[src/rtl/acorn128_pkg.sv]
// Shared constants for the ACORN-128 byte-serial frame loader: FSM encoding
// and frame/field geometry.
package acorn128_pkg;

  localparam logic [2:0] ST_IDLE  = 3'd0;
  localparam logic [2:0] ST_KEY   = 3'd1;
  localparam logic [2:0] ST_IV    = 3'd2;
  localparam logic [2:0] ST_AD    = 3'd3;
  localparam logic [2:0] ST_DATA  = 3'd4;
  localparam logic [2:0] ST_START = 3'd5;
  localparam logic [2:0] ST_WAIT  = 3'd6;
  localparam logic [2:0] ST_DONE  = 3'd7;

  localparam int CMD_ENC_BIT = 7;
  localparam int CMD_LEN_MSB = 4;
  localparam int FIELD_BYTES = 16;
  localparam int BLOCK_W     = 128;

endpackage

[src/rtl/acorn128_byte_shreg.sv]
// 128-bit byte-wide shift register: first byte in ends up most significant.
module acorn128_byte_shreg
  import acorn128_pkg::*;
(
  input  logic               clk,
  input  logic               rst,
  input  logic               clr,
  input  logic               shift_en,
  input  logic [7:0]         din,
  output logic [BLOCK_W-1:0] q
);

  always_ff @(posedge clk) begin
    if (!rst) begin
      q <= '0;
    end else if (clr) begin
      q <= '0;
    end else if (shift_en) begin
      q <= {q[BLOCK_W-9:0], din};
    end
  end

endmodule

[src/rtl/acorn128_frame_loader.sv]
// Byte-serial command frame loader feeding acorn128_top; optional core-wait
// watchdog enabled by defining ACORN_LOADER_TIMEOUT_EN.
module acorn128_frame_loader
  import acorn128_pkg::*;
#(
  parameter int TIMEOUT_CYCLES = 4096,
  parameter int TIMEOUT_W      = 13
) (
  input  logic               clk,
  input  logic               rst,
  input  logic [7:0]         s_data_in,
  input  logic               s_valid_in,
  output logic               s_ready_out,
  input  logic               core_ready_in,
  output logic               start_out,
  output logic               encrypt_out,
  output logic [BLOCK_W-1:0] key_out,
  output logic [BLOCK_W-1:0] iv_out,
  output logic [BLOCK_W-1:0] associated_data_out,
  output logic [BLOCK_W-1:0] plaintext_out,
  output logic [BLOCK_W-1:0] ciphertext_out,
  output logic [63:0]        data_length_out,
  output logic               busy_out,
  output logic               done_out,
  output logic               len_err_out
`ifdef ACORN_LOADER_TIMEOUT_EN
  ,
  output logic               timeout_err_out
`endif
);

  if ((TIMEOUT_CYCLES >> TIMEOUT_W) != 0) begin : g_bad_timeout_cfg
    $error("TIMEOUT_W too narrow for TIMEOUT_CYCLES");
  end

  logic [2:0]         state;
  logic [3:0]         byte_cnt;
  logic [4:0]         len_q;
  logic               wait_armed;
  logic               byte_fire;
  logic               cmd_fire;
  logic [4:0]         cmd_len;
  logic [4:0]         cmd_len_clamped;
  logic               field_last;
  logic               data_last;
  logic [BLOCK_W-1:0] data_q;
`ifdef ACORN_LOADER_TIMEOUT_EN
  logic [TIMEOUT_W-1:0] wd_cnt;
`endif

  assign s_ready_out = (state == ST_IDLE) || (state == ST_KEY) || (state == ST_IV) ||
                       (state == ST_AD)   || (state == ST_DATA);
  assign byte_fire   = s_valid_in & s_ready_out;
  assign cmd_fire    = byte_fire & (state == ST_IDLE);

  assign cmd_len         = s_data_in[CMD_LEN_MSB:0];
  assign cmd_len_clamped = (cmd_len > 5'(FIELD_BYTES)) ? 5'(FIELD_BYTES) : cmd_len;

  assign field_last = (byte_cnt == 4'(FIELD_BYTES - 1));
  assign data_last  = (({1'b0, byte_cnt} + 5'd1) == len_q);

  // Field registers are wiped on every command so short data is right-justified.
  acorn128_byte_shreg u_key (
    .clk(clk), .rst(rst), .clr(cmd_fire),
    .shift_en(byte_fire & (state == ST_KEY)), .din(s_data_in), .q(key_out)
  );
  acorn128_byte_shreg u_iv (
    .clk(clk), .rst(rst), .clr(cmd_fire),
    .shift_en(byte_fire & (state == ST_IV)), .din(s_data_in), .q(iv_out)
  );
  acorn128_byte_shreg u_ad (
    .clk(clk), .rst(rst), .clr(cmd_fire),
    .shift_en(byte_fire & (state == ST_AD)), .din(s_data_in), .q(associated_data_out)
  );
  acorn128_byte_shreg u_data (
    .clk(clk), .rst(rst), .clr(cmd_fire),
    .shift_en(byte_fire & (state == ST_DATA)), .din(s_data_in), .q(data_q)
  );

  assign plaintext_out  = data_q;
  assign ciphertext_out = data_q;

  always_ff @(posedge clk) begin
    if (!rst) begin
      state           <= ST_IDLE;
      byte_cnt        <= '0;
      len_q           <= '0;
      wait_armed      <= 1'b0;
      start_out       <= 1'b0;
      encrypt_out     <= 1'b0;
      data_length_out <= '0;
      busy_out        <= 1'b0;
      done_out        <= 1'b0;
      len_err_out     <= 1'b0;
`ifdef ACORN_LOADER_TIMEOUT_EN
      wd_cnt          <= '0;
      timeout_err_out <= 1'b0;
`endif
    end else begin
      done_out <= 1'b0;
`ifdef ACORN_LOADER_TIMEOUT_EN
      timeout_err_out <= 1'b0;
`endif
      case (state)
        ST_IDLE: begin
          if (cmd_fire) begin
            encrypt_out     <= s_data_in[CMD_ENC_BIT];
            len_q           <= cmd_len_clamped;
            len_err_out     <= (cmd_len > 5'(FIELD_BYTES));
            data_length_out <= {56'b0, cmd_len_clamped, 3'b000};
            busy_out        <= 1'b1;
            byte_cnt        <= '0;
            state           <= ST_KEY;
          end
        end
        ST_KEY: begin
          if (byte_fire) begin
            byte_cnt <= byte_cnt + 4'd1;
            if (field_last) state <= ST_IV;
          end
        end
        ST_IV: begin
          if (byte_fire) begin
            byte_cnt <= byte_cnt + 4'd1;
            if (field_last) state <= ST_AD;
          end
        end
        ST_AD: begin
          if (byte_fire) begin
            byte_cnt <= byte_cnt + 4'd1;
            if (field_last) begin
              if (len_q == 5'd0) begin
                state     <= ST_START;
                start_out <= 1'b1;
              end else begin
                state <= ST_DATA;
              end
            end
          end
        end
        ST_DATA: begin
          if (byte_fire) begin
            byte_cnt <= byte_cnt + 4'd1;
            if (data_last) begin
              state     <= ST_START;
              start_out <= 1'b1;
            end
          end
        end
        ST_START: begin
          state      <= ST_WAIT;
          wait_armed <= 1'b0;
`ifdef ACORN_LOADER_TIMEOUT_EN
          wd_cnt     <= '0;
`endif
        end
        ST_WAIT: begin
          // First WAIT cycle ignores core_ready_in: it may still be high from the last job.
          wait_armed <= 1'b1;
`ifdef ACORN_LOADER_TIMEOUT_EN
          wd_cnt     <= wd_cnt + 1'b1;
`endif
          if (wait_armed && core_ready_in) begin
            state     <= ST_DONE;
            start_out <= 1'b0;
            busy_out  <= 1'b0;
            done_out  <= 1'b1;
          end
`ifdef ACORN_LOADER_TIMEOUT_EN
          else if (wd_cnt == TIMEOUT_W'(TIMEOUT_CYCLES - 1)) begin
            state           <= ST_IDLE;
            start_out       <= 1'b0;
            busy_out        <= 1'b0;
            timeout_err_out <= 1'b1;
          end
`endif
        end
        ST_DONE: begin
          state <= ST_IDLE;
        end
        default: begin
          state <= ST_IDLE;
        end
      endcase
    end
  end

endmodule

[config.mk]
export PLATFORM = asap7
export DESIGN_NAME = acorn128_frame_loader
export DESIGN_NICKNAME = d
export VERILOG_FILES = /design/src/rtl/acorn128_pkg.sv /design/src/rtl/acorn128_byte_shreg.sv /design/src/rtl/acorn128_frame_loader.sv
export SDC_FILE = /design/constraint.sdc
export NUM_CORES = 1
export LEC_CHECK = 0
export ABC_AREA = 1
export ABC_CLOCK_PERIOD_IN_PS = 610
export BUFFER_PORTS_ARGS = -buffer_cell BUFx2_ASAP7_75t_R
export CORE_UTILIZATION = 59
export CORNER = BC
export CTS_BUF_LIST = BUFx8_ASAP7_75t_R
export DETAILED_ROUTE_END_ITERATION = 8
export PLACE_DENSITY = 0.95
export SLEW_MARGIN = 15
export SYNTH_ARGS = -nofsm -noshare
export SYNTH_HDL_FRONTEND = slang
export SYNTH_SLANG_ARGS = --single-unit
[constraint.sdc]
# times in ps, capacitances in fF
create_clock -name clk -period 610 [get_ports clk]
set_input_delay 30.5 -clock clk [delete_from_list [all_inputs] [get_ports clk]]
set_output_delay 30.5 -clock clk [all_outputs]
set_load 3 [all_outputs]
==> reports/results.txt, run 1 <==
The via density per instance was 7.304. The slowest cell on the critical path is INVx3_ASAP7_75t_R. The slack of the worst reg-to-reg path was 189 ps; the insertion delay of the later-clocked pin in the worst-skew pair was 68 ps.

For the post-placement cell count, the log shows 3,112. Setup repair after global routing left no endpoint under its margin. Startpoint of the worst register-to-register path: state[2]. The floorplan has 86 rows. For the core outline area, the log shows 542.9 sq um. Along the worst path, the maximum fanout reaches 79. The kind of start point of the critical path was a flip-flop. The worst path needs 420.9 ps of the cycle, external delays included. Destination of the worst hold path: u_data.q[3]. The signal arrival time at the worst endpoint was 480 ps. The count of cells along the worst hold path was 3; the post-synthesis cell count was 2,565. Relative to the synthesized area, the layout overhead comes to 13.18%. For the number of DRC violations after detailed routing, the log shows 0. The number of buffers and inverters on the critical path is 3. The routed layout has 23,570 vias. Derived from the worst setup path, the maximum achievable clock frequency is 2376 MHz.

Routability-driven placement finished with a final weighted congestion of 0.6224. The worst hold slack is 2.592 ps. The critical path is of the reg -> reg type.

Dividing the detail-routed wire length by the instance count gives 2.391 microns. The detailed-route wire length is 7.716 mm, and the data required time at the worst endpoint is 669 ps. The run gives 2 as the deepest level of the CTS H-tree. Vertical extent of the die: 25.44 microns. After clock tree synthesis, the clock-pin slew on the worst setup and hold paths is 12 ps. The total inserted antenna cells came out at 0. The library cell used most frequently in the layout, excluding fill and tap cells, is BUFx2_ASAP7_75t_R. The cell family contributing the most delay on the critical path is buffers and inverters. In this design, the stage delay of the slowest critical-path cell is 75 ps. The mean area per synthesized cell came out at 0.1264 sq um. The die covers 647.3 sq um.

The checks that failed: max-slew violations. The max capacitance violation total came out at 0. The library cell used as clock root buffer was BUFx8_ASAP7_75t_R.

After the flow finishes, the layout carries non-filler instances totaling 3,227. TritonCTS built the clock tree. The length in cells of the worst reg-to-reg path is 7, and the cell area after technology mapping is 324.2 sq um.

Power spread over the standard cell area amounts to 7597 nW/um^2. Worst hold path class: in -> reg. The tightest slew margin relative to the limit was -0.08200. The final count of pins violating max slew came out at 40.

The share of the synthesized area in the top cell type came out at 0.4766. In this run the critical register-to-register path is captured at u_data.q[20]. The critical path goes through INVx3 -> NAND2x1 -> NOR2x2 -> INVx3 -> BUFx6f -> OA21x2 -> OA21x2. The floorplan step set the die width to 25.44 microns. The first-pass GRT wire length was 11.45 mm. The first routing iteration left 824 violations. For the number of buffers added by the clock tree synthesis step, the log shows 57. The yosys synthesis warning count is 1. The tools report the final number of setup-violating endpoints as 0. For the pin with the worst max-slew slack, the measured transition is 346.2 ps. Number of buffers added for setup after CTS: 0.

The dominant cell type by area after synthesis was DFFHQNx1_ASAP7_75t_R. Post-CTS repair changed the size of 0 cells. The number of clock sinks is 530. For the final database, setup skew stands at 5.199 ps. The startpoint identified for the worst hold timing path is s_data_in[3]. The static power due to leakage came out at 256.2 nW. By area the synthesized netlist is led by DFFHQNx1_ASAP7_75t_R, OA211x2_ASAP7_75t_R, NAND2x1_ASAP7_75t_R. The run gives 29 as the number of distinct library cell variants in the gate-level netlist after synthesis. Global routing finished with a remaining overflow of 0. The final design utilization was 0.6759; the via count of the first global-routing pass was 21,690. The share of the cycle needed by the critical path after routing is 0.6900, and the count of state elements after synthesis is 530. The logs give 148 for the maximum number of pins on one net before global-route repair and 0 ps for the setup TNS. STA classifies the critical path endpoint as a flip-flop. In this run the count of I/O pins placed on the die edge is 722. The share of layout cells above drive strength 1 was 0.4727; the overall routing resource usage was 0.1360. The tools report the sequential-to-total area share from yosys stat as 0.4766. The run finished, with violations left. The half-perimeter wire length of the detailed placement result was 5.502 mm. Leaving out fill and tap cells, the most frequent cells in the layout are BUFx2_ASAP7_75t_R, INVx1_ASAP7_75t_R, DFFHQNx1_ASAP7_75t_R. The clock passes through at most 3 buffers. For the post-detailed-route count of antenna-violating nets, the log shows 0. The count of input and output buffers is 662, and the total design power is 2.788 mW. The filler cell count came out at 2,116. The first detailed-routing pass took 4 iterations. The run gives 3,031 as the total number of nets in the final design. The hold violation total from the final report is 0. Across the VDD grid, the largest voltage drop is 2865 uV.

The number of hold-repair buffers added at the cts stage came out at 19. Starting utilization of the core area: 0.5972.
## through the flow
stage               setup slack [ps]  cell area [sq um]
global route                   189.9              367.0
floorplan                      411.1              326.8
CTS                            227.5              366.7
finish                         189.1              367.0
detailed placement             226.6              352.2
global placement               238.6              352.2
## kinds of logic after synthesis
family | share of synthesized area
xor+xnor | 0.001979
compound gates | 0.2340
simple gates | 0.1206
other cells | 0.0001349
buf+inv | 0.1666
flops | 0.4766
## final cells by class
type | instances | area, sq um | share of cell area
clock buffers | 67 | 11.72 | 0.03194
clock inverters | 28 | 1.385 | 0.003774
inverters | 548 | 24.10 | 0.06567
multi-input cells | 1124 | 115.8 | 0.3156
flip-flops and latches | 530 | 154.5 | 0.4211
well taps | 172 | 5.016 | 0.01367
tie cells | 59 | 2.581 | 0.007032
repair buffers | 699 | 51.80 | 0.1412
## tightest hold or removal path, stage by stage
cell	delay, ps
BUFx2_ASAP7_75t_R	11
BUFx2_ASAP7_75t_R	20
OA21x2_ASAP7_75t_R	20
## worst max-delay path by stage
stage	slack, ps	depth (start not counted)	to	from
after floorplan	411	8	u_data.q[100]	state[0]
after global placement	239	7	u_data.q[19]	state[2]
after detailed placement	227	7	u_data.q[19]	state[2]
after CTS	228	7	u_data.q[20]	state[2]
after global routing	190	7	u_data.q[20]	state[2]
final	189	7	u_data.q[20]	state[2]
## sequential cells by signal (all words and copies together) (netlist names)
register and flops:
done_out 1, u_key.q 128, u_data.q 128, state 3
len_q 5, u_ad.q 128, encrypt_out 1, busy_out 1
byte_cnt 4, wait_armed 1, start_out 1, len_err_out 1
u_iv.q 128
## synthesized netlist by cell type
master and instances:
NAND3x1_ASAP7_75t_R 5, OA211x2_ASAP7_75t_R 385, NAND2x1_ASAP7_75t_R 386, XOR2x2_ASAP7_75t_R 3, NOR2x2_ASAP7_75t_R 3, BUFx4f_ASAP7_75t_R 2, NOR3x1_ASAP7_75t_R 2, TIELOx1_ASAP7_75t_R 1
OR4x1_ASAP7_75t_R 10, OA21x2_ASAP7_75t_R 263, AND2x2_ASAP7_75t_R 5, BUFx2_ASAP7_75t_R 269, DFFHQNx1_ASAP7_75t_R 530, AO21x1_ASAP7_75t_R 7, XNOR2x2_ASAP7_75t_R 1, NOR2x1_ASAP7_75t_R 14
BUFx6f_ASAP7_75t_R 37, AOI21x1_ASAP7_75t_R 9, AND3x4_ASAP7_75t_R 1, INVx3_ASAP7_75t_R 1, OR5x1_ASAP7_75t_R 1, BUFx3_ASAP7_75t_R 54, AND3x1_ASAP7_75t_R 7, AO22x1_ASAP7_75t_R 2
OAI21x1_ASAP7_75t_R 13, AO32x1_ASAP7_75t_R 6, INVx1_ASAP7_75t_R 542, INVx2_ASAP7_75t_R 5, AND2x4_ASAP7_75t_R 1
## per-layer routing
metal / GRT usage / wire length [microns] / vias to the layer above
M1: - / - / 8789
M2: 0.2829 / 2420 / 12160
M3: 0.2782 / 3700 / 2114
M4: 0.06466 / 1193 / 508
M5: 0.03993 / 401 / 2
M6: 0 / 0 / 0
M7: 0 / 0 / -
## power breakdown
part,total [mW],internal (mW),switching (mW),leakage (nW)
Sequential,1.41,1.38,0.0305,87.3
Clock,0.960,0.505,0.455,10.8
Combinational,0.414,0.184,0.229,158
(Power assumes the default switching activity.)
==> run 2, diff against run 1 <==
--- a/config.mk
+++ b/config.mk
@@ -5,14 +5,14 @@
 export SDC_FILE = /design/constraint.sdc
 export NUM_CORES = 1
 export LEC_CHECK = 0
-export ABC_AREA = 1
-export ABC_CLOCK_PERIOD_IN_PS = 610
+export ABC_AREA = 0
+export ABC_CLOCK_PERIOD_IN_PS = 380
 export BUFFER_PORTS_ARGS = -buffer_cell BUFx2_ASAP7_75t_R
-export CORE_UTILIZATION = 59
+export CORE_UTILIZATION = 49
 export CORNER = BC
 export CTS_BUF_LIST = BUFx8_ASAP7_75t_R
 export DETAILED_ROUTE_END_ITERATION = 8
-export PLACE_DENSITY = 0.95
+export PLACE_DENSITY = 0.86
 export SLEW_MARGIN = 15
 export SYNTH_ARGS = -nofsm -noshare
 export SYNTH_HDL_FRONTEND = slang
==> constraint.sdc (replaced) <==
# times in ps, capacitances in fF
create_clock -name clk -period 380 [get_ports clk]
set_input_delay 19 -clock clk [delete_from_list [all_inputs] [get_ports clk]]
set_output_delay 19 -clock clk [all_outputs]
set_load 3 [all_outputs]
==> run 2 against run 1 <==
Net effect:
- the run now ends clean
- sequential power increased by 66%
- die area increased by 17%
- clock power increased by 68%
- worst setup slack got worse by 150 ps
- power increased by 69%
- global-route usage decreased by 2.5 points
==> reports/results.txt, run 2 <==
From bottom edge to top edge, the die measures 27.54 microns. The static power due to leakage was 273.6 nW; the fmax was 2969 MHz. Yosys attributes the largest share of cell area to DFFHQNx1_ASAP7_75t_R, OA211x2_ASAP7_75t_R, NAND2x1_ASAP7_75t_R. The later pin in the worst-skew pair is clocked with a latency of 70 ps.

The die width is 27.54 microns, and the starting utilization of the core area is 0.4941. The logs give 0.1114 for the overall routing resource usage and 0.06014 for the M4 track demand over resource. The share of synthesized registers carrying an async set or reset is 0. The share of the synthesized area in the top cell type was 0.4836; the net switching power figure was 1.256 mW. The library cell used most frequently in the layout, excluding fill and tap cells, is BUFx2_ASAP7_75t_R. Traced cell by cell, the critical path runs through NAND2x1 -> OR2x2 -> AND2x6 -> BUFx6f -> OA211x2.

The global routing stage identified its most utilized layer as M2. CTS built an H-tree with a depth of 2. The tools report the internal power contribution as 3.443 mW. The maximum number of pins on one net before global-route repair was 137. The count of state elements after synthesis was 530. Data arrives at the worst endpoint at 401 ps. The worst hold slack is 4.358 ps.

The worst register-to-register path ends at u_data.q[67]. Global routing M3 resource utilization: 0.2155. Summed over all failing endpoints, the final setup total negative slack is 0 ps. Kind of start point of the critical path: a flip-flop. The hold violation total from the final report is 0. The tools report the detailed-route wire length as 7.377 mm.

In this run the tool buffered the top-level ports with 662 buffer cells. Post-CTS repair changed the size of 0 cells. The detailed router's first-iteration violation count was 809. The half-perimeter wire length of the detailed placement result is 5.370 mm. The via density per instance came out at 6.897. The tools report the total number of nets in the final design as 3,035. The library cells used most frequently in the layout, excluding fill and tap cells, are BUFx2_ASAP7_75t_R, INVx1_ASAP7_75t_R, DFFHQNx1_ASAP7_75t_R. The worst register-to-register path has a setup slack of 43 ps. The commonest cells after synthesis are DFFHQNx1_ASAP7_75t_R, INVx1_ASAP7_75t_R, OA211x2_ASAP7_75t_R. Pin placement for this block handled 722 I/O pins.

The run gives 0.5893 as the global placement routability congestion. The worst register-to-register path has a depth of 5. The repair_antennas step left the layout with diodes totalling 0. In this run the worst setup path begins at state[1].

The first detailed-routing pass took 4 iterations. The share of layout cells above drive strength 1 works out to 0.4905. The most critical setup path has its endpoint at u_data.q[67].

The number of different library cells used by synthesis comes to 28. The kind of cell with the highest combined delay on the critical path is simple AND/OR/NAND/NOR gates. The logs give 154.5 sq um for the register cell area after layout and 3 for the number of buffers on the longest clock path. At the pin with the least slew margin, the transition time is 255.5 ps. After synthesis the cells add up to 319.6 sq um. The number of hold-repair buffers added at the cts stage is 24. Along the worst path, the maximum fanout reaches 136. The run gives 4207 uV as the worst supply voltage drop on vdd. The clock network fraction of design power was 0.344. In this run the remaining antenna-violating nets after routing total 0.

For this run, the slowest stage of the critical path takes 63 ps. Relative to the synthesized area, the layout overhead comes to 16.09%. The tightest slew margin relative to the limit is 0.2015. The final number of setup-violating endpoints is 0. The run gives 58 as the number of buffers added by the clock tree synthesis step.

For the filler cell count, the log shows 3,100. The proportion of total power due to net switching was 0.2673. Slowest cell on the critical path: DFFHQNx1_ASAP7_75t_R. The largest clock skew in the final design was 6.586 ps. In the final layout, the multi-input gates occupy 115.2 sq um.

Setup repair after global routing left no endpoint under its margin. The count of buffering cells on the critical path with inverters included is 1, and the full die area is 758.3 sq um. The run gives 20,460 as the via count of the first global-routing pass.

The total overflow left after global routing is 0. The power density relative to cell area came out at 12,660 nW/um^2. The initialized floorplan defines 94 standard-cell rows. STA classifies the critical path endpoint as a flip-flop. For the combinational group share of total power, the log shows 0.158.

Data on the critical path is required at its endpoint by 444 ps. Across the run, the number of max-cap violations was 0. The tools report the number of DRC violations after detailed routing as 0. For the sequential-to-total area share from yosys stat, the log shows 0.4836. The flow ran to the end, and the final reports show no timing, DRC or antenna violations. TritonCTS built the clock tree. In this run the worst hold path is classified as in -> reg.

In this run the critical register-to-register path is launched from state[1]. The tools report the library cell used as clock root buffer as BUFx8_ASAP7_75t_R. The final critical path time including I/O delays and setup was 336.8 ps. Averaged over all synthesized cells, the footprint is 0.1253 sq um. The post-synthesis cell count came out at 2,551. The routing usage on M2 came out at 0.2418. The dominant cell type by area after synthesis is DFFHQNx1_ASAP7_75t_R. The total number of cells along the worst setup path was 5. After clock tree synthesis, the clock-pin slew on the worst setup and hold paths is 13 ps.

The worst setup path is of the reg -> reg kind. For the portion of total power attributed to sequential cells, the log shows 0.499. The yosys synthesis warning count was 1; the core outline area was 646.9 sq um.

The number of buffers added for setup after CTS was 0; the routed length per placed instance was 2.238 microns. The overall via count from detail_route came out at 22,730. Among all flip-flop cells after synthesis, the most frequent one is DFFHQNx1_ASAP7_75t_R.

The final count of pins violating max slew is 0. The logs give 530 for the number of clock sinks and 11.05 mm for the first-pass GRT wire length. Share of the cycle needed by the critical path after routing: 0.8862.
-- run 2: worst min-delay path by stage --
| stage | startpoint | to | slack [ps] | cells after the start |
|---|---|---|---|---|
| 2_1_floorplan | s_data_in[0] | u_ad.q[0] | 30 | 1 |
| 3_3_place_gp | s_data_in[4] | u_data.q[4] | 50 | 2 |
| 3_5_place_dp | s_data_in[4] | u_data.q[4] | 50 | 2 |
| 4_1_cts | s_data_in[1] | len_q[1] | 0.1 | 4 |
| 5_1_grt | s_data_in[4] | u_data.q[4] | 1 | 4 |
| 6_report | s_data_in[4] | u_data.q[4] | 4 | 4 |
-- run 2: cell type report --
type | instances | share of cell area
Clock inverter | 25 | 0.003694
Tie cell | 59 | 0.006956
Inverter | 531 | 0.06268
Tap cell | 236 | 0.01855
Sequential cell | 530 | 0.4166
Clock buffer | 72 | 0.03395
Multi-Input combinational cell | 1127 | 0.3104
Timing Repair Buffer | 716 | 0.1472
-- run 2: power by group through the flow --
stage | combinational, mW | clock, mW | sequential [mW]
6_report | 0.742 | 1.61 | 2.34
3_3_place_gp | 0.724 | 0 | 2.41
3_5_place_dp | 0.727 | 0 | 2.41
4_1_cts | 0.735 | 1.63 | 2.34
2_1_floorplan | 0.602 | 0 | 2.40
5_1_grt | 0.775 | 1.70 | 2.35
-- run 2: stage by stage --
stage	power, mW	instances	utilization	setup slack [ps]	cell area, sq um
2_1_floorplan	2.999	2609	-	171.1	322.1
6_report	4.698	3296	0.5735	43.24	371.0
3_3_place_gp	3.132	3175	0.5492	100.2	355.3
3_5_place_dp	3.136	3175	0.5492	97.60	355.3
5_1_grt	4.817	3296	0.5735	34.98	371.0
4_1_cts	4.708	3296	0.5735	100.6	371.0
-- run 2: kinds of logic (layout without fill, tap and decap cells) --
family / Yosys count / count (layout) / share of synthesized area
buf+inv: 893 / 1344 / 0.1565
simple gates: 577 / 577 / 0.1590
compound gates: 547 / 547 / 0.1992
flops: 530 / 530 / 0.4836
xor+xnor: 3 / 3 / 0.001505
other cells: 1 / 59 / 0.0001369
-- run 2: worst register-to-register path, stage delays in order, from the launching register on --
cell                  delay, ps
DFFHQNx1_ASAP7_75t_R         63
NAND2x1_ASAP7_75t_R          34
OR2x2_ASAP7_75t_R            30
AND2x6_ASAP7_75t_R           27
BUFx6f_ASAP7_75t_R          130
OA211x2_ASAP7_75t_R          49
-- run 2: per-layer routing --
metal	wire length (microns)	vias up
M7	0	-
M2	2536	11860
M3	3386	1598
M4	1074	477
M6	0	0
M5	380	0
M1	-	8798
